This design was run with a modified .lib file in place of the original IHP SG13G2 PDK's. Gate delays, capacitances and power were changed (see the excerpt below), so these are not the results of the original IHP SG13G2. The PDK's .lef, .gds and wire RC files are unchanged.

**config.mk**
```make
export PLATFORM = ihp-sg13g2
export DESIGN_NAME = glyph_pixel_engine
export DESIGN_NICKNAME = d
export VERILOG_FILES = /design/src/rtl/glyph_pixel_engine_pkg.sv /design/src/rtl/glyph_pixel_engine_rom.sv /design/src/rtl/glyph_pixel_engine.sv
export SDC_FILE = /design/constraint.sdc
export NUM_CORES = 1
export LEC_CHECK = 0
export BUFFER_PORTS_ARGS = -buffer_cell sg13g2_buf_2
export CELL_PAD_IN_SITES_DETAIL_PLACEMENT = 0
export CELL_PAD_IN_SITES_GLOBAL_PLACEMENT = 1
export CORE_ASPECT_RATIO = 1.5
export CORE_UTILIZATION = 44
export DETAILED_ROUTE_END_ITERATION = 6
export HOLD_SLACK_MARGIN = 0.06
export LIB_FILES = /design/modified/sg13g2_stdcell_typ_1p20V_25C.lib
export PLACE_DENSITY_LB_ADDON = 0.3
export SETUP_SLACK_MARGIN = 0.4
export SLEW_MARGIN = 40
export SYNTH_ARGS = -nofsm -noshare
export SYNTH_HDL_FRONTEND = slang
export SYNTH_SLANG_ARGS = --single-unit
```
**constraint.sdc**
```tcl
create_clock -name reloj -period 1.8 [get_ports reloj]
set_input_delay 0.09 -clock reloj [delete_from_list [all_inputs] [get_ports reloj]]
set_output_delay 0.09 -clock reloj [all_outputs]
set_load 0.02 [all_outputs]
```
**src/rtl/glyph_pixel_engine_pkg.sv**
```systemverilog
// glyph_pkg: shared constants for the text-mode glyph pixel engine.
//   - Glyph code assignments (SPACE, A..Z, 0..9, arrows) for the 64-glyph set.
//   - Bit positions of the PicoBlaze-written control register.
//   - ctrl_t: unpacked view of the control register.
//   - LAT: fixed Qh/Qv-to-pixel latency in clocks.
package glyph_pkg;

    localparam int LAT = 4;

    localparam int CTRL_ALARM = 0;
    localparam int CTRL_BLINK = 1;
    localparam int CTRL_INV   = 2;

    typedef struct packed {
        logic inverse;
        logic blink_en;
        logic alarm;
    } ctrl_t;

    localparam logic [5:0] G_SPACE = 6'd0;
    localparam logic [5:0] G_A = 6'd1,  G_B = 6'd2,  G_C = 6'd3,  G_D = 6'd4,  G_E = 6'd5;
    localparam logic [5:0] G_F = 6'd6,  G_G = 6'd7,  G_H = 6'd8,  G_I = 6'd9,  G_J = 6'd10;
    localparam logic [5:0] G_K = 6'd11, G_L = 6'd12, G_M = 6'd13, G_N = 6'd14, G_O = 6'd15;
    localparam logic [5:0] G_P = 6'd16, G_Q = 6'd17, G_R = 6'd18, G_S = 6'd19, G_T = 6'd20;
    localparam logic [5:0] G_U = 6'd21, G_V = 6'd22, G_W = 6'd23, G_X = 6'd24, G_Y = 6'd25;
    localparam logic [5:0] G_Z = 6'd26;
    localparam logic [5:0] G_0 = 6'd27, G_1 = 6'd28, G_2 = 6'd29, G_3 = 6'd30, G_4 = 6'd31;
    localparam logic [5:0] G_5 = 6'd32, G_6 = 6'd33, G_7 = 6'd34, G_8 = 6'd35, G_9 = 6'd36;
    localparam logic [5:0] G_UP = 6'd37, G_DOWN = 6'd38, G_LEFT = 6'd39, G_RIGHT = 6'd40;

endpackage

```
**src/rtl/glyph_pixel_engine_rom.sv**
```systemverilog
// glyph_rom: synchronous glyph ROM, one clock latency.
//   clk      in   clock
//   rst      in   asynchronous reset, active high (clears the output register)
//   addr     in   {code, row}
//   row_bits out  GLYPH_W-bit glyph row, MSB is the leftmost pixel
// The font is stored as 8x8 bitmaps; 16-pixel glyph sizes stretch each stored
// row/column by two. Codes without a bitmap return an all-zero row (space).
module glyph_rom
    import glyph_pkg::*;
#(
    parameter int GLYPH_W = 8,
    parameter int GLYPH_H = 8,
    parameter int CODE_W  = 6
) (
    input  logic                              clk,
    input  logic                              rst,
    input  logic [CODE_W+$clog2(GLYPH_H)-1:0] addr,
    output logic [GLYPH_W-1:0]                row_bits
);

    localparam int RB = $clog2(GLYPH_H);
    localparam int YS = RB - 3;
    localparam int XS = $clog2(GLYPH_W) - 3;

    function automatic logic [63:0] font8(input logic [5:0] code);
        case (code)
            G_A:     font8 = 64'h183C667E66666600;
            G_B:     font8 = 64'h7C66667C66667C00;
            G_0:     font8 = 64'h3C666E7666663C00;
            G_1:     font8 = 64'h1838181818187E00;
            G_UP:    font8 = 64'h183C7E1818181800;
            G_DOWN:  font8 = 64'h181818187E3C1800;
            default: font8 = 64'h0;
        endcase
    endfunction

    logic [31:0]        code32;
    logic [RB-1:0]      row;
    logic [2:0]         row8;
    logic [63:0]        bitmap;
    logic [7:0]         bits8;
    logic [GLYPH_W-1:0] wide;

    assign code32 = 32'(addr[RB +: CODE_W]);
    assign row    = addr[RB-1:0];

    // Pick the stored 8-pixel row; codes outside the 64-entry font are blank.
    // Row 0 sits in the top byte, so the byte offset is the inverted row.
    always_comb begin
        row8   = 3'(row >> YS);
        bitmap = (code32[31:6] == '0) ? font8(code32[5:0]) : 64'h0;
        bits8  = bitmap[{~row8, 3'b000} +: 8];
    end

    for (genvar i = 0; i < GLYPH_W; i++) begin : g_widen
        assign wide[i] = bits8[i >> XS];
    end

    // Output register gives the one-clock read latency.
    always_ff @(posedge clk or posedge rst) begin
        if (rst) row_bits <= '0;
        else     row_bits <= wide;
    end

endmodule

```
**src/rtl/glyph_pixel_engine.sv**
```systemverilog
// glyph_pixel_engine: text-mode pixel generator between sync generator and RGB mux.
//   reloj        in   pixel clock
//   resetM       in   asynchronous reset, active high
//   Qh, Qv       in   scan position
//   port_id, out_port, write_strobe  in  PicoBlaze control register write
//   char_addr    out  text RAM address (row*COLS + col), held outside the active area
//   char_code    in   text RAM data, one clock after char_addr
//   pixel_on     out  glyph pixel, 4 clocks after its Qh/Qv
//   pixel_valid  out  pixel_on belongs to a complete character cell
module glyph_pixel_engine
    import glyph_pkg::*;
#(
    parameter int         GLYPH_W      = 8,
    parameter int         GLYPH_H      = 8,
    parameter int         SCALE_LOG2   = 0,
    parameter int         H_ACTIVE     = 640,
    parameter int         V_ACTIVE     = 480,
    parameter int         CODE_W       = 6,
    parameter int         BLINK_FRAMES = 30,
    parameter logic [7:0] CTRL_PORT    = 8'h00
) (
    input  logic              reloj,
    input  logic              resetM,
    input  logic [9:0]        Qh,
    input  logic [9:0]        Qv,
    input  logic [7:0]        port_id,
    input  logic [7:0]        out_port,
    input  logic              write_strobe,
    output logic [11:0]       char_addr,
    input  logic [CODE_W-1:0] char_code,
    output logic              pixel_on,
    output logic              pixel_valid
);

    localparam int CELL_W = GLYPH_W << SCALE_LOG2;
    localparam int CELL_H = GLYPH_H << SCALE_LOG2;
    localparam int COLS   = H_ACTIVE / CELL_W;
    localparam int ROWS   = V_ACTIVE / CELL_H;
    localparam int XB     = $clog2(GLYPH_W);
    localparam int YB     = $clog2(GLYPH_H);
    localparam int FC_W   = (BLINK_FRAMES > 1) ? $clog2(BLINK_FRAMES) : 1;
    // Only whole cells count as active; partial edge cells fall outside.
    localparam logic [9:0] X_LIM = 10'(COLS * CELL_W);
    localparam logic [9:0] Y_LIM = 10'(ROWS * CELL_H);

    logic [9:0]         cell_col, cell_row;
    logic [11:0]        addr_next;
    logic               in_area;
    logic [XB-1:0]      col_off, col_off1, col_off2, col_off3;
    logic [YB-1:0]      row_off, row_off1, row_off2;
    logic               in_area1, in_area2, in_area3;
    logic [GLYPH_W-1:0] glyph_row;
    logic               glyph_bit;
    ctrl_t              ctrl;
    logic [FC_W-1:0]    frame_cnt;
    logic               blink_phase;
    logic               frame_tick;
    logic               unused_bits;

    assign unused_bits = ^out_port[7:3];
    assign frame_tick  = (Qh == 10'd0) && (Qv == 10'd0);

    // Cell coordinates and in-cell offsets of the current scan position.
    always_comb begin
        cell_col  = Qh >> (XB + SCALE_LOG2);
        cell_row  = Qv >> (YB + SCALE_LOG2);
        in_area   = (Qh < X_LIM) && (Qv < Y_LIM);
        addr_next = 12'(cell_row * COLS + cell_col);
        col_off   = XB'(Qh >> SCALE_LOG2);
        row_off   = YB'(Qv >> SCALE_LOG2);
    end

    // E1..E3 delay line; E2 is the text RAM read, so row_off2 lines up
    // with char_code when both address the glyph ROM.
    always_ff @(posedge reloj or posedge resetM) begin
        if (resetM) begin
            char_addr <= '0;
            col_off1  <= '0;
            row_off1  <= '0;
            in_area1  <= 1'b0;
            col_off2  <= '0;
            row_off2  <= '0;
            in_area2  <= 1'b0;
            col_off3  <= '0;
            in_area3  <= 1'b0;
        end else begin
            if (in_area) char_addr <= addr_next;
            col_off1 <= col_off;
            row_off1 <= row_off;
            in_area1 <= in_area;
            col_off2 <= col_off1;
            row_off2 <= row_off1;
            in_area2 <= in_area1;
            col_off3 <= col_off2;
            in_area3 <= in_area2;
        end
    end

    glyph_rom #(
        .GLYPH_W (GLYPH_W),
        .GLYPH_H (GLYPH_H),
        .CODE_W  (CODE_W)
    ) u_rom (
        .clk      (reloj),
        .rst      (resetM),
        .addr     ({char_code, row_off2}),
        .row_bits (glyph_row)
    );

    // Leftmost pixel is the MSB; for a power-of-two width GLYPH_W-1-col is ~col.
    assign glyph_bit = glyph_row[~col_off3];

    // Control register, written from the PicoBlaze output port.
    always_ff @(posedge reloj or posedge resetM) begin
        if (resetM) begin
            ctrl <= '0;
        end else if (write_strobe && (port_id == CTRL_PORT)) begin
            ctrl <= '{inverse:  out_port[CTRL_INV],
                      blink_en: out_port[CTRL_BLINK],
                      alarm:    out_port[CTRL_ALARM]};
        end
    end

    // Frame counter; blink_phase flips each time it wraps.
    always_ff @(posedge reloj or posedge resetM) begin
        if (resetM) begin
            frame_cnt   <= '0;
            blink_phase <= 1'b0;
        end else if (frame_tick) begin
            if (frame_cnt == FC_W'(BLINK_FRAMES - 1)) begin
                frame_cnt   <= '0;
                blink_phase <= ~blink_phase;
            end else begin
                frame_cnt <= frame_cnt + 1'b1;
            end
        end
    end

    // E4: mode priority, highest first.
    always_ff @(posedge reloj or posedge resetM) begin
        if (resetM) begin
            pixel_on    <= 1'b0;
            pixel_valid <= 1'b0;
        end else if (!in_area3) begin
            pixel_on    <= 1'b0;
            pixel_valid <= 1'b0;
        end else if (ctrl.alarm && (!ctrl.blink_en || blink_phase)) begin
            pixel_on    <= 1'b0;
            pixel_valid <= 1'b1;
        end else begin
            pixel_on    <= glyph_bit ^ ctrl.inverse;
            pixel_valid <= 1'b1;
        end
    end

endmodule

```
**ihp-sg13g2_excerpts/config.mk**
```make
# Excerpt of ihp-sg13g2/config.mk
# The design's config.mk overrides what is set with ?=.
export DONT_USE_CELLS += \
sg13g2_lgcp_1 \
sg13g2_sighold \
sg13g2_slgcp_1 \
sg13g2_dfrbp_2
export IO_PLACER_V ?= Metal2
export IO_PLACER_H ?= Metal3
export MIN_ROUTING_LAYER    ?= Metal2
export MAX_ROUTING_LAYER    ?= Metal5
```
**ihp-sg13g2_excerpts/tech.lef**
```lef
# Excerpt of ihp-sg13g2/lef/sg13g2_tech.lef
LAYER Metal2
  TYPE ROUTING ;
  DIRECTION VERTICAL ;
  PITCH 0.48 ;
  WIDTH 0.20 ;
END Metal2
LAYER Metal3
  TYPE ROUTING ;
  DIRECTION HORIZONTAL ;
  PITCH 0.42 ;
  WIDTH 0.20 ;
END Metal3
LAYER Metal4
  TYPE ROUTING ;
  DIRECTION VERTICAL ;
  PITCH 0.48 ;
  WIDTH 0.20 ;
END Metal4
LAYER Metal5
  TYPE ROUTING ;
  DIRECTION HORIZONTAL ;
  PITCH 0.42 ;
  WIDTH 0.20 ;
END Metal5
# Excerpt of ihp-sg13g2/lef/sg13g2_stdcell.lef
SITE CoreSite
  CLASS CORE ;
  SIZE 0.48 BY 3.78 ;
END CoreSite
```
**ihp-sg13g2_excerpts/setRC.tcl**
```tcl
# Excerpt of ihp-sg13g2/setRC.tcl
# kohm/um and pF/um, for estimates until the routed wires are extracted.
set_layer_rc -layer Metal2 -resistance 2.53519E-03 -capacitance 1.69121E-04
set_layer_rc -layer Metal3 -resistance 1.54329E-03 -capacitance 1.82832E-04
set_layer_rc -layer Metal4 -resistance 6.31424E-04 -capacitance 1.66454E-04
set_layer_rc -layer Metal5 -resistance 6.84051E-04 -capacitance 8.57431E-05
set_wire_rc -signal -resistance 2.07259E-03 -capacitance 1.73072E-04
set_wire_rc -clock -resistance 2.48603E-03 -capacitance 1.44812E-04
```
**ihp-sg13g2_excerpts/modified/cells.lib**
```liberty
/* modified .lib (not the original values) */
/* An excerpt, not the whole library; the values are the modified ones that the flow read. It holds,
   for a selection of cell families, the type with the most total area after synthesis (run 1). It
   also covers part of the worst setup path after layout (run 1). Delay tables are given for some
   arcs of that path, cut to the rows and columns near its slews and loads. Of an arc's conditions,
   only those that set its delay on the path are kept. Further tables are examples, with their first
   few index points only. Everything else is left out. */
/* /design/modified/sg13g2_stdcell_typ_1p20V_25C.lib (modified) */
library (sg13g2_stdcell_typ_1p20V_25C) {
  delay_model : table_lookup;
  capacitive_load_unit (1,pf);
  leakage_power_unit : "1pW";
  time_unit : "1ns";
  voltage_unit : "1V";
  nom_voltage : 1.2;
  power_lut_template (POWER_7x7ds1) {
    variable_1 : input_transition_time;
    variable_2 : total_output_net_capacitance;
  }
  lu_table_template (TIMING_DELAY_7x7ds1) {
    variable_1 : input_net_transition;
    variable_2 : total_output_net_capacitance;
  }
  power_lut_template (passive_POWER_7x1ds1) {
    variable_1 : input_transition_time;
  }
  cell (sg13g2_a21oi_1) {
    area : 9.072;
    cell_leakage_power : 96.1607;
    pin (Y) {
      direction : "output";
      function : "!((A1*A2)+B1)";
      max_capacitance : 0.3;
      timing () {
        related_pin : "A1";
        timing_sense : negative_unate;
        timing_type : combinational;
        cell_rise (TIMING_DELAY_7x7ds1) {
          index_1 ("0.0186, 0.0966, 0.174");
          index_2 ("0.001, 0.0234, 0.039");
          values ( \
            "0.0600451, 0.22874, 0.343982", \
            "0.0929892, 0.270287, 0.386072", \
            "0.111023, 0.305219, 0.422477" \
          );
        }
      }
    }
    pin (A1) {
      direction : "input";
      capacitance : 0.00313448;
    }
    pin (A2) {
      direction : "input";
      capacitance : 0.00317147;
    }
    pin (B1) {
      direction : "input";
      capacitance : 0.00299342;
    }
  }
  cell (sg13g2_and2_1) {
    area : 9.072;
    cell_leakage_power : 138.986;
    pin (X) {
      direction : "output";
      function : "(A*B)";
      max_capacitance : 0.3;
      timing () {
        related_pin : "B";
        timing_sense : positive_unate;
        timing_type : combinational;
        cell_rise (TIMING_DELAY_7x7ds1) {
          index_1 ("0.0966, 0.174");
          index_2 ("0.0234, 0.039");
          values ( \
            "0.24855, 0.311837", \
            "0.280851, 0.34422" \
          );
        }
      }
    }
    pin (A) {
      direction : "input";
      capacitance : 0.0021866;
    }
    pin (B) {
      direction : "input";
      capacitance : 0.00218106;
    }
  }
  cell (sg13g2_buf_1) {
    area : 7.2576;
    cell_leakage_power : 104.801;
    pin (X) {
      direction : "output";
      function : "A";
      max_capacitance : 0.3;
    }
    pin (A) {
      direction : "input";
      capacitance : 0.00192388;
    }
  }
  cell (sg13g2_buf_2) {
    area : 9.072;
    pin (X) {
      direction : "output";
      function : "A";
      max_capacitance : 0.6;
      timing () {
        related_pin : "A";
        timing_sense : positive_unate;
        timing_type : combinational;
        cell_fall (TIMING_DELAY_7x7ds1) {
          index_1 ("0.0186, 0.0966");
          index_2 ("0.001, 0.0468");
          values ( \
            "0.052501, 0.105408", \
            "0.0837027, 0.137728" \
          );
        }
      }
    }
    pin (A) {
      direction : "input";
      capacitance : 0.00222637;
    }
  }
  cell (sg13g2_dfrbpq_1) {
    area : 48.9888;
    cell_leakage_power : 495.201;
    pin (Q) {
      direction : "output";
      function : "IQ";
      max_capacitance : 0.3;
      timing () {
        related_pin : "CLK";
        timing_sense : non_unate;
        timing_type : rising_edge;
        cell_rise (TIMING_DELAY_7x7ds1) {
          index_1 ("0.0186, 0.0966");
          index_2 ("0.001, 0.0234, 0.039");
          values ( \
            "0.175069, 0.248143, 0.296657", \
            "0.217149, 0.290866, 0.33951" \
          );
        }
      }
    }
    pin (CLK) {
      direction : "input";
      capacitance : 0.00310204;
      internal_power () {
        rise_power (passive_POWER_7x1ds1) {
          index_1 ("0.0186, 0.0966, 0.174");
          values ( \
            "0.00751182, 0.00724914, 0.00726709" \
          );
        }
      }
    }
    pin (D) {
      direction : "input";
      capacitance : 0.00158997;
    }
    pin (RESET_B) {
      direction : "input";
      capacitance : 0.00569706;
    }
    ff (IQ,IQN) {
      clear : "RESET_B'";
      clocked_on : "CLK";
      next_state : "D";
    }
  }
  cell (sg13g2_inv_1) {
    area : 5.4432;
    cell_leakage_power : 44.7323;
    pin (Y) {
      direction : "output";
      function : "!(A)";
      max_capacitance : 0.3;
      timing () {
        related_pin : "A";
        timing_sense : negative_unate;
        timing_type : combinational;
        cell_rise (TIMING_DELAY_7x7ds1) {
          index_1 ("0.0186, 0.0966");
          index_2 ("0.001, 0.0234");
          values ( \
            "0.0259115, 0.10697", \
            "0.0501901, 0.160498" \
          );
        }
      }
    }
    pin (A) {
      direction : "input";
      capacitance : 0.00252336;
    }
  }
  cell (sg13g2_mux2_1) {
    area : 18.144;
    cell_leakage_power : 167.511;
    pin (X) {
      direction : "output";
      function : "(!S*A0)+(S*A1)";
      max_capacitance : 0.3;
      timing () {
        related_pin : "A0";
        timing_sense : positive_unate;
        timing_type : combinational;
        cell_rise (TIMING_DELAY_7x7ds1) {
          index_1 ("0.0186, 0.0966, 0.174");
          index_2 ("0.001, 0.0234");
          values ( \
            "0.0800954, 0.151691", \
            "0.1161, 0.188033", \
            "0.1406, 0.213439" \
          );
        }
      }
    }
    pin (A0) {
      direction : "input";
      capacitance : 0.00266933;
    }
    pin (A1) {
      direction : "input";
      capacitance : 0.00276923;
    }
    pin (S) {
      direction : "input";
      capacitance : 0.0048483;
    }
  }
  cell (sg13g2_nand2_1) {
    area : 7.2576;
    cell_leakage_power : 64.9965;
    pin (Y) {
      direction : "output";
      function : "!(A*B)";
      max_capacitance : 0.3;
    }
    pin (A) {
      direction : "input";
      capacitance : 0.0024819;
    }
    pin (B) {
      direction : "input";
      capacitance : 0.00256118;
    }
  }
  cell (sg13g2_nand2_2) {
    area : 10.8864;
    pin (Y) {
      direction : "output";
      function : "!(A*B)";
      max_capacitance : 0.6;
      timing () {
        related_pin : "B";
        timing_sense : negative_unate;
        timing_type : combinational;
        cell_fall (TIMING_DELAY_7x7ds1) {
          index_1 ("0.0966, 0.174, 0.3294");
          index_2 ("0.001, 0.0468");
          values ( \
            "0.0711208, 0.21099", \
            "0.0877006, 0.250112", \
            "0.108423, 0.314341" \
          );
        }
      }
    }
    pin (A) {
      direction : "input";
      capacitance : 0.00480879;
    }
    pin (B) {
      direction : "input";
      capacitance : 0.00491329;
    }
  }
  cell (sg13g2_nor2_1) {
    area : 7.2576;
    cell_leakage_power : 47.2664;
    pin (Y) {
      direction : "output";
      function : "!(A+B)";
      max_capacitance : 0.3;
    }
    pin (A) {
      direction : "input";
      capacitance : 0.00276702;
    }
    pin (B) {
      direction : "input";
      capacitance : 0.00265634;
    }
  }
  cell (sg13g2_nor3_1) {
    area : 9.072;
    pin (Y) {
      direction : "output";
      function : "!(A+B+C)";
      max_capacitance : 0.3;
      timing () {
        related_pin : "C";
        timing_sense : negative_unate;
        timing_type : combinational;
        cell_rise (TIMING_DELAY_7x7ds1) {
          index_1 ("0.0186, 0.0966");
          index_2 ("0.001, 0.0234");
          values ( \
            "0.0478239, 0.222636", \
            "0.0695374, 0.248228" \
          );
        }
      }
    }
    pin (A) {
      direction : "input";
      capacitance : 0.00273999;
    }
    pin (B) {
      direction : "input";
      capacitance : 0.00275026;
    }
    pin (C) {
      direction : "input";
      capacitance : 0.00263787;
    }
  }
  cell (sg13g2_nor4_2) {
    area : 21.7728;
    pin (Y) {
      direction : "output";
      function : "!(A+B+C+D)";
      max_capacitance : 0.6;
      timing () {
        related_pin : "C";
        timing_sense : negative_unate;
        timing_type : combinational;
        cell_rise (TIMING_DELAY_7x7ds1) {
          index_1 ("0.0186, 0.0966, 0.174");
          index_2 ("0.001, 0.0468");
          values ( \
            "0.079596, 0.31886", \
            "0.100194, 0.341587", \
            "0.11404, 0.362718" \
          );
        }
      }
    }
    pin (A) {
      direction : "input";
      capacitance : 0.00524058;
    }
    pin (B) {
      direction : "input";
      capacitance : 0.00520262;
    }
    pin (C) {
      direction : "input";
      capacitance : 0.00516157;
    }
    pin (D) {
      direction : "input";
      capacitance : 0.00503591;
    }
  }
  cell (sg13g2_o21ai_1) {
    area : 9.072;
    cell_leakage_power : 88.648;
    pin (Y) {
      direction : "output";
      function : "!((A1+A2)*B1)";
      max_capacitance : 0.3;
      timing () {
        related_pin : "A1";
        timing_sense : negative_unate;
        timing_type : combinational;
        cell_rise (TIMING_DELAY_7x7ds1) {
          index_1 ("0.0186, 0.0966, 0.174");
          index_2 ("0.001, 0.0234, 0.039");
          values ( \
            "0.0668415, 0.223627, 0.330984", \
            "0.0953483, 0.256032, 0.363672", \
            "0.113884, 0.283765, 0.391799" \
          );
        }
      }
      internal_power () {
        related_pin : "B1";
        rise_power (POWER_7x7ds1) {
          index_1 ("0.0186, 0.0966, 0.174");
          index_2 ("0.001, 0.0234, 0.039");
          values ( \
            "0.00198506, 0.00258703, 0.00257809", \
            "0.00180529, 0.00231037, 0.00235605", \
            "0.00197909, 0.00214082, 0.00230064" \
          );
        }
      }
    }
    pin (A1) {
      direction : "input";
      capacitance : 0.00300068;
    }
    pin (A2) {
      direction : "input";
      capacitance : 0.00297313;
    }
    pin (B1) {
      direction : "input";
      capacitance : 0.00285657;
    }
  }
  cell (sg13g2_or2_1) {
    area : 9.072;
    cell_leakage_power : 113.746;
    pin (X) {
      direction : "output";
      function : "(A+B)";
      max_capacitance : 0.3;
      timing () {
        related_pin : "A";
        timing_sense : positive_unate;
        timing_type : combinational;
        cell_fall (TIMING_DELAY_7x7ds1) {
          index_1 ("0.0186, 0.0966");
          index_2 ("0.001, 0.0234");
          values ( \
            "0.103856, 0.176261", \
            "0.136739, 0.210065" \
          );
        }
      }
    }
    pin (A) {
      direction : "input";
      capacitance : 0.0025675;
    }
    pin (B) {
      direction : "input";
      capacitance : 0.002389;
    }
  }
  cell (sg13g2_xnor2_1) {
    area : 14.5152;
    cell_leakage_power : 177.238;
    pin (Y) {
      direction : "output";
      function : "!(A^B)";
      max_capacitance : 0.3;
      internal_power () {
        related_pin : "B";
        rise_power (POWER_7x7ds1) {
          index_1 ("0.0186, 0.0966");
          index_2 ("0.001, 0.0234, 0.039");
          values ( \
            "0.00540917, 0.00538669, 0.00526397", \
            "0.00517988, 0.00528708, 0.00526103" \
          );
        }
      }
    }
    pin (A) {
      direction : "input";
      capacitance : 0.00455365;
    }
    pin (B) {
      direction : "input";
      capacitance : 0.00412153;
    }
  }
  cell (sg13g2_xor2_1) {
    area : 14.5152;
    pin (X) {
      direction : "output";
      function : "(A^B)";
      max_capacitance : 0.3;
      timing () {
        related_pin : "B";
        timing_sense : positive_unate;
        timing_type : combinational;
        when : "!A";
        cell_rise (TIMING_DELAY_7x7ds1) {
          index_1 ("0.0186, 0.0966, 0.174");
          index_2 ("0.001, 0.0234, 0.039");
          values ( \
            "0.0935735, 0.254184, 0.365271", \
            "0.13272, 0.296045, 0.408074", \
            "0.159335, 0.322755, 0.43477" \
          );
        }
      }
    }
    pin (A) {
      direction : "input";
      capacitance : 0.00465367;
    }
    pin (B) {
      direction : "input";
      capacitance : 0.00415984;
    }
  }
}
```
Results with the modified .lib:
Use of the excerpt's cells after synthesis (run 1)
cells by type
  cell                           number  area (µm²)
  dfrbpq_1                       47      2,302.5
  o21ai_1                        36      326.6
  xnor2_1                        14      203.2
  nand2_1                        27      196.0
  mux2_1                         10      181.4
  nor2_1                         19      137.9
  a21oi_1                        13      117.9
  xor2_1                         7       101.6
  inv_1                          13      70.8
  buf_1                          9       65.3
  and2_1                         6       54.4
  nor4_2                         2       43.5
  buf_2                          4       36.3
  nor3_1                         3       27.2
  or2_1                          3       27.2
  nand2_2                        1       10.9
  types not in the excerpt (17)  67      790.9
  all cells                      281     4,693.6

Slew, load and delay along the final worst setup path (run 1)
Loads are pin plus wire capacitance. Wire resistance can move a delay away from a plain table lookup.

start of the path
  path type = input -> register
  input arrival = 0.0900 ns

arc by arc
  cell           arc     transitions   wire delay to the input (ns)  input slew (ns)  fanout  output load (pF)  arc delay (ns)
  dlygate4sd3_1  A to X  fall to fall  0.0000                        0.0000           1       0.0038            0.3083
  buf_2          A to X  fall to fall  0.0000                        0.0337           2       0.0065            0.0649
  or2_1          A to X  fall to fall  0.0001                        0.0204           1       0.0088            0.1297
  nor4_2         C to Y  fall to rise  0.0001                        0.0484           2       0.0090            0.1292
  and2_1         B to X  rise to rise  0.0001                        0.1282           5       0.0246            0.2665
  nand2_2        B to Y  rise to fall  0.0004                        0.1570           3       0.0105            0.1166
  nor3_1         C to Y  fall to rise  0.0001                        0.0701           1       0.0050            0.0936
  xor2_1         B to X  rise to rise  0.0000                        0.0913           1       0.0028            0.1428

at the end point
  arrival = 1.3425 ns
  required time = 1.8418 ns
  setup slack = 0.4993 ns

Results with the modified .lib:
==> impl_results.md, run 1 <==
- Pwr Density: 329 nW/um^2
- Fin. max-slew vios: 0
- Initial Util: 0.448
- H-Tree Depth: 3
- Worst-margin pin slew: 0.301 ns
- Top_reg_cell synth: dfrbpq_1
- Outcome: finished, final reports clean
- FF-to-FF path depth: 4
- Ranking of synthesized cells by area: dfrbpq_1 49%, o21ai_1 7.0%, xnor2_1 4.3%
- Setup slack after layout: between 0.4 and 0.5 ns
- Vias in the first global route: 2214
- Worst-path maximum fanout: 5
- Post-Place Setup Slack: roughly 0.36 ns
- CP arrival: 1.34 ns
- Post-synth top area cell: dfrbpq_1
- Global-route usage over all layers: 0.0605
- Final Non-Filler Cells: 353
- Final layout net count: 399
- Wire length on Metal2: 4.47 mm
- Peak supply drop: roughly 2 mV
- DP HPWL: ~6.3 mm
- Endpoints failing setup: 0
- I/O pins: 59
- Setup Fix Bufs, Post-CTS: 0
- Total CTS buffers: 9
- CTS max path bufs: 2
- Sequential share of the synthesized area: 0.491
- Routed via count: 2149
- Via density: 6.09
- Gr ovfl total: 0
- Largest net degree at the start of global routing: 9
- Port bufs: 53
- Clock transition at path regs: about 0.040 ns
- Mapped Area: 4690 sq um
- Total DRC errors in the routed layout: 0
- Yosys Warn Count: 1
- Tcrit/Tclk final: 0.723
- Placer Congestion: 0.509
- Worst hold stages: 2
- Avg Synthesized Cell Area: 16.7 sq um
- Detail Route Antenna Nets: 0
- Min-Delay Path Class: in -> reg
- Setup Crit Path Kind: in -> reg
- Final TNS setup: 0 ns
- Clock skew: 0.00264 ns
- N_taps: 0
- Leakage power: between 300 and 400 nW
- Routed wl Metal4: 532 microns
- Placed insts: 337
- Fmax: around 0.77 GHz
- Top layer used by detailed routing: Metal4
- Critical Path Start Type: input port
- Final min period: 1.30 ns
- Worst setup EP type: register
- CTS tree: done
- Die Y: 162 microns
- Row Count: 33
- Initial antenna violation count: 0
- Worst-Skew Late Latency: around 0.18 ns
- DR iter-0 viols: 133
- Yosys reg bits: 47
- Share of cells above drive strength 1: 0.198
- RSZ-0062 raised after global routing: no
- Synthesized instance count: 281
- CTS sink count: 47
- Syn nets: 326
- Antenna diodes: 0
- Slew HR: 0.880
- Max-Cap Viols: 0
- Root buffer cell: buf_4
- Metal3 wire len: roughly 2.8 mm
- Core Footprint: approximately 10000 sq um
- WP data required: 1.84 ns
- Max-fanout violation count: 0
- Final hold violations: 0
- Layout overhead on the synthesized area: 14.7%
- Die width: around 120 microns
- Most frequent cell after synthesis: dfrbpq_1
- Pwr Total: approximately 1.8 mW
- Die outline area: 19300 sq um
- Synth top area share: 0.491
- DRT Wirelength: 7.83 mm
- WL per Instance: 22.2 microns
- First-pass GRT wire length: 13.3 mm
- Library cells used by synthesis: 33
- Most frequent cells after synthesis: 47 x dfrbpq_1, 36 x o21ai_1, 27 x nand2_1
- First-pass detailed-route iteration total: 4
[metal layers]
metal | vias to the layer above | global-route usage
Metal5 | - | 0
Metal4 | 0 | 0.00338
Metal3 | 65 | 0.0786
Metal2 | 926 | 0.171
Metal1 | 1158 | -
[placed cells by master (no fill, tap or decap), drive strengths merged, types with 10 or more instances in the layout]
cell type	count
dfrbpq	47
mux2	10
o21ai	36
buf	82
nand2	28
nor2	19
a21oi	14
nand3	16
inv	13
xnor2	14
[registers in the layout (all words and copies together), names as in the netlist]
| name | cells |
|---|---|
| blink_phase | 1 |
| char_addr | 12 |
| col_off1 | 3 |
| col_off2 | 3 |
| col_off3 | 3 |
| ctrl | 3 |
| frame_cnt | 5 |
| in_area1 | 1 |
| in_area2 | 1 |
| in_area3 | 1 |
| pixel_on | 1 |
| pixel_valid | 1 |
| row_off1 | 3 |
| row_off2 | 3 |
| u_rom.row_bits | 6 |
[where the power goes]
group	internal [mW]	switching (mW)
sequential	1.02	0.0257
combinational	0.136	0.167
clock	0.204	0.216
total	1.36	0.408
[worst paths after layout]
kind / slack [ns] / start / end
worst max-delay path: 0.50 / Qv[2] / blink_phase$_DFFE_PP0P_
worst min-delay path: 0.1 / out_port[2] / ctrl[2]$_DFFE_PP0P_
worst max register to register: 0.72 / row_off2[0]$_DFF_PP0_ / u_rom.row_bits[3]$_DFF_PP0_
worst min register to register: 0.22 / row_off1[2]$_DFF_PP0_ / row_off2[2]$_DFF_PP0_
max in group asynchronous: 1.13 / resetM / col_off1[2]$_DFF_PP0_
min in group asynchronous: 0.20 / resetM / ctrl[2]$_DFFE_PP0P_
[critical path, stage by stage]
cell and delay (ns):
dlygate4sd3_1 0.31, buf_2 0.06, or2_1 0.13, nor4_2 0.13, and2_1 0.27, nand2_2 0.12, nor3_1 0.09, xor2_1 0.14
[stage by stage]
stage / utilization / instance area (sq um) / hold WS (ns)
final: 0.514 / 5390 / 0.0963
after global routing: 0.514 / 5390 / 0.0764
after CTS: 0.514 / 5390 / 0.0834
after detailed placement: 0.491 / 5140 / 0.184
after global placement: 0.491 / 5140 / 0.186
after floorplan: - / 4700 / 0.126
[cell type report]
type,count,area [sq um]
timing repair buffer,78,720
fill,630,5090
sequential,47,2300
inverter,13,72.6
multi-input combinational,205,2140
clock buffer,10,145
[cells by family after synthesis]
group	Yosys count	synth area share
buffers and inverters	29	0.0526
xor gates and xnor gates	21	0.0649
DFF	47	0.491
and+or+nand+nor	107	0.205
AOI/OAI and AO/OA	66	0.140
muxes	11	0.0468
[repair_timing]
item / CTS / global route
resized for setup: 0 / 0
hold buffers: 6 / 0
hold endpoints to repair: 6 / 0
(Power assumes the default switching activity.)
==> inputs of run 2 (changes only) <==
CORE_UTILIZATION = 39   (was 44)
clock period = 1.1 ns   (was 1.8 ns; I/O delays follow)
Results with the modified .lib:
==> impl_results.md, run 2 (same netlist as run 1, synthesis figures left out) <==
- Pwr Density: 453 nW/um^2
- Metal3 Use GR: 0.0828
- R2R Path End: u_rom.row_bits[3]$_DFF_PP0_
- Clock power frac: 0.236
- Root buffer cell: buf_4
- Clock transition at path regs: around 0.04 ns
- Switching share of power: 0.231
- WL per Instance: roughly 21 microns
- Fin. max-slew vios: 0
- Routed via count: 2516
- Outcome: finished, final reports clean
- Total DRC errors in the routed layout: 0
- Max reg flops: 12
- Fmax: 0.929 GHz
- Worst setup EP type: register
- WP data required: 1.15 ns
- Commonest non-fill, non-tap cells in the layout: 101 x buf_1, 61 x buf_2, 45 x dfrbpq_1
- Slew HR: 0.887
- Worst-Skew Late Latency: 0.19 ns
- Leakage power: around 350 nW
- CTS max path bufs: 2
- Die width: 125 microns
- Setup Crit Path Kind: in -> reg
- First-pass detailed-route iteration total: 4
- Metal2 Use GR: 0.192
- Final hold violations: 0
- DR iter-0 viols: between 150 and 200
- CTS sink count: 47
- Worst stage delay on the critical path: 0.19 ns
- Biggest regs: char_addr: 12 flops, u_rom.row_bits: 6 flops, frame_cnt: 5 flops
- Total CTS buffers: 9
- Layout overhead on the synthesized area: 50.8%
- Post-DP Area: 5720 sq um
- DRT Wirelength: roughly 10 mm
- Via density: 5.34
- Endpoints failing setup: 0
- Clock skew: 0.00364 ns
- N_taps: 0
- DP HPWL: between 7 and 8 mm
- Gr ovfl total: 0
- Initial antenna violation count: 0
- Fin area: 7080 sq um
- Worst-path maximum fanout: 2
- Critical Path Start Type: input port
- Placer Congestion: 0.533
- Initial Util: 0.397
- Final min period: 1.08 ns
- Largest register by flop count: char_addr
- Crit path top cell by count: buf_1
- Core Footprint: 11800 sq um
- Final TNS setup: 0 ns
- I/O pins: 59
- Row Count: 35
- Peak supply drop: slightly above 6 mV
- CTS tree: done
- Sequential Area: 2310 sq um
- Comb pwr share: 0.225
- Setup crit start: Qh[9]
- Die outline area: 21100 sq um
- RSZ-0062 raised after global routing: yes
- Min-Delay Path Class: in -> async
- Register share of total power: 0.539
- Worst-margin pin slew: 0.283 ns
- Die Y: 169 microns
- Busiest grt layer: Metal2
- Vias in the first global route: 2551
- Share of cells above drive strength 1: 0.287
- Max-Cap Viols: 0
- Net Switching: 0.740 mW
- R2r setup slk: 0.07 ns
- Filler Cells Inserted: 621
- Area of the multi-input gates: 2320 sq um
- Metal4 Use GR: 0.00386
- Port bufs: 53
- Commonest non-fill, non-tap cell in the layout: buf_1
- Global-route usage over all layers: 0.0659
- FF-to-FF path depth: 4
- H-Tree Depth: 3
- Antenna diodes: 0
- CP arrival: 1.12 ns
- Tcrit/Tclk final: 0.979
- First-pass GRT wire length: 15.6 mm
- Critical-path top delay cell: nand4_1
- CP Cell Sequence: buf_16, nor4_2, nand4_1, nor4_2, buf_1, buf_1, buf_1, buf_1, buf_1, buf_1, buf_1, buf_1, xor2_1
- Final layout net count: 511
- Largest net degree at the start of global routing: 9
- Detail Route Antenna Nets: 0
- Max-fanout violation count: 0
- R2R Path Start: row_off2[0]$_DFF_PP0_
- Internal power: 2.46 mW
run 2: per-stage QoR:
stage	worst slack, ns	hold slack, ns	std cells	utilization	power, mW
5_1_grt	-0.0617	0.0966	471	0.599	3.38
3_5_place_dp	-0.224	0.150	405	0.484	2.29
6_report	0.0235	0.116	471	0.599	3.21
2_1_floorplan	-0.0574	0.0911	281	-	2.07
3_3_place_gp	-0.181	0.152	405	0.484	2.28
4_1_cts	0.0616	0.0608	456	0.567	3.18
run 2: repair_timing:
item                                   in CTS  in global routing
gates resized for setup                    55                 33
pin swaps                                  45                 32
endpoints found under the hold margin       8                  1
setup buffers                              27                 14
hold buffers                                8                  1
setup endpoints to repair                  26                 25
run 2: final cells by class:
| cell class | count | area share |
|---|---|---|
| multi-input combinational | 205 | 0.327 |
| inverter | 13 | 0.0113 |
| clock buffer | 16 | 0.0267 |
| timing repair buffer | 190 | 0.309 |
| sequential | 47 | 0.326 |
run 2: worst max-delay path by stage:
stage | to | cells past startpoint | slack (ns)
CTS | frame_cnt[3]$_DFFE_PP0P_ | 8 | 0.06
global route | frame_cnt[3]$_DFFE_PP0P_ | 8 | -0.06
detailed placement | frame_cnt[2]$_DFFE_PP0P_ | 9 | -0.22
finish | frame_cnt[0]$_DFFE_PP0P_ | 13 | 0.02
global placement | frame_cnt[3]$_DFFE_PP0P_ | 8 | -0.18
floorplan | blink_phase$_DFFE_PP0P_ | 9 | -0.06
run 2: power by group through the flow:
stage | registers, mW | logic, mW | clock network, mW
floorplan | 1.78 | 0.287 | 0
global placement | 1.74 | 0.544 | 0
detailed placement | 1.74 | 0.553 | 0
CTS | 1.73 | 0.663 | 0.788
global route | 1.74 | 0.787 | 0.856
finish | 1.73 | 0.721 | 0.758
run 2: worst max-delay path: cells and delay by family:
family        cells  cell delay [ns]
xor+xnor          1             0.11
simple gates      3             0.49
buf+inv           9             0.48
run 2: routing by layer:
metal,vias to the layer above,routed length (microns)
Metal1,1394,-
Metal3,72,3390
Metal2,1050,6200
Metal4,0,422
Metal5,-,0
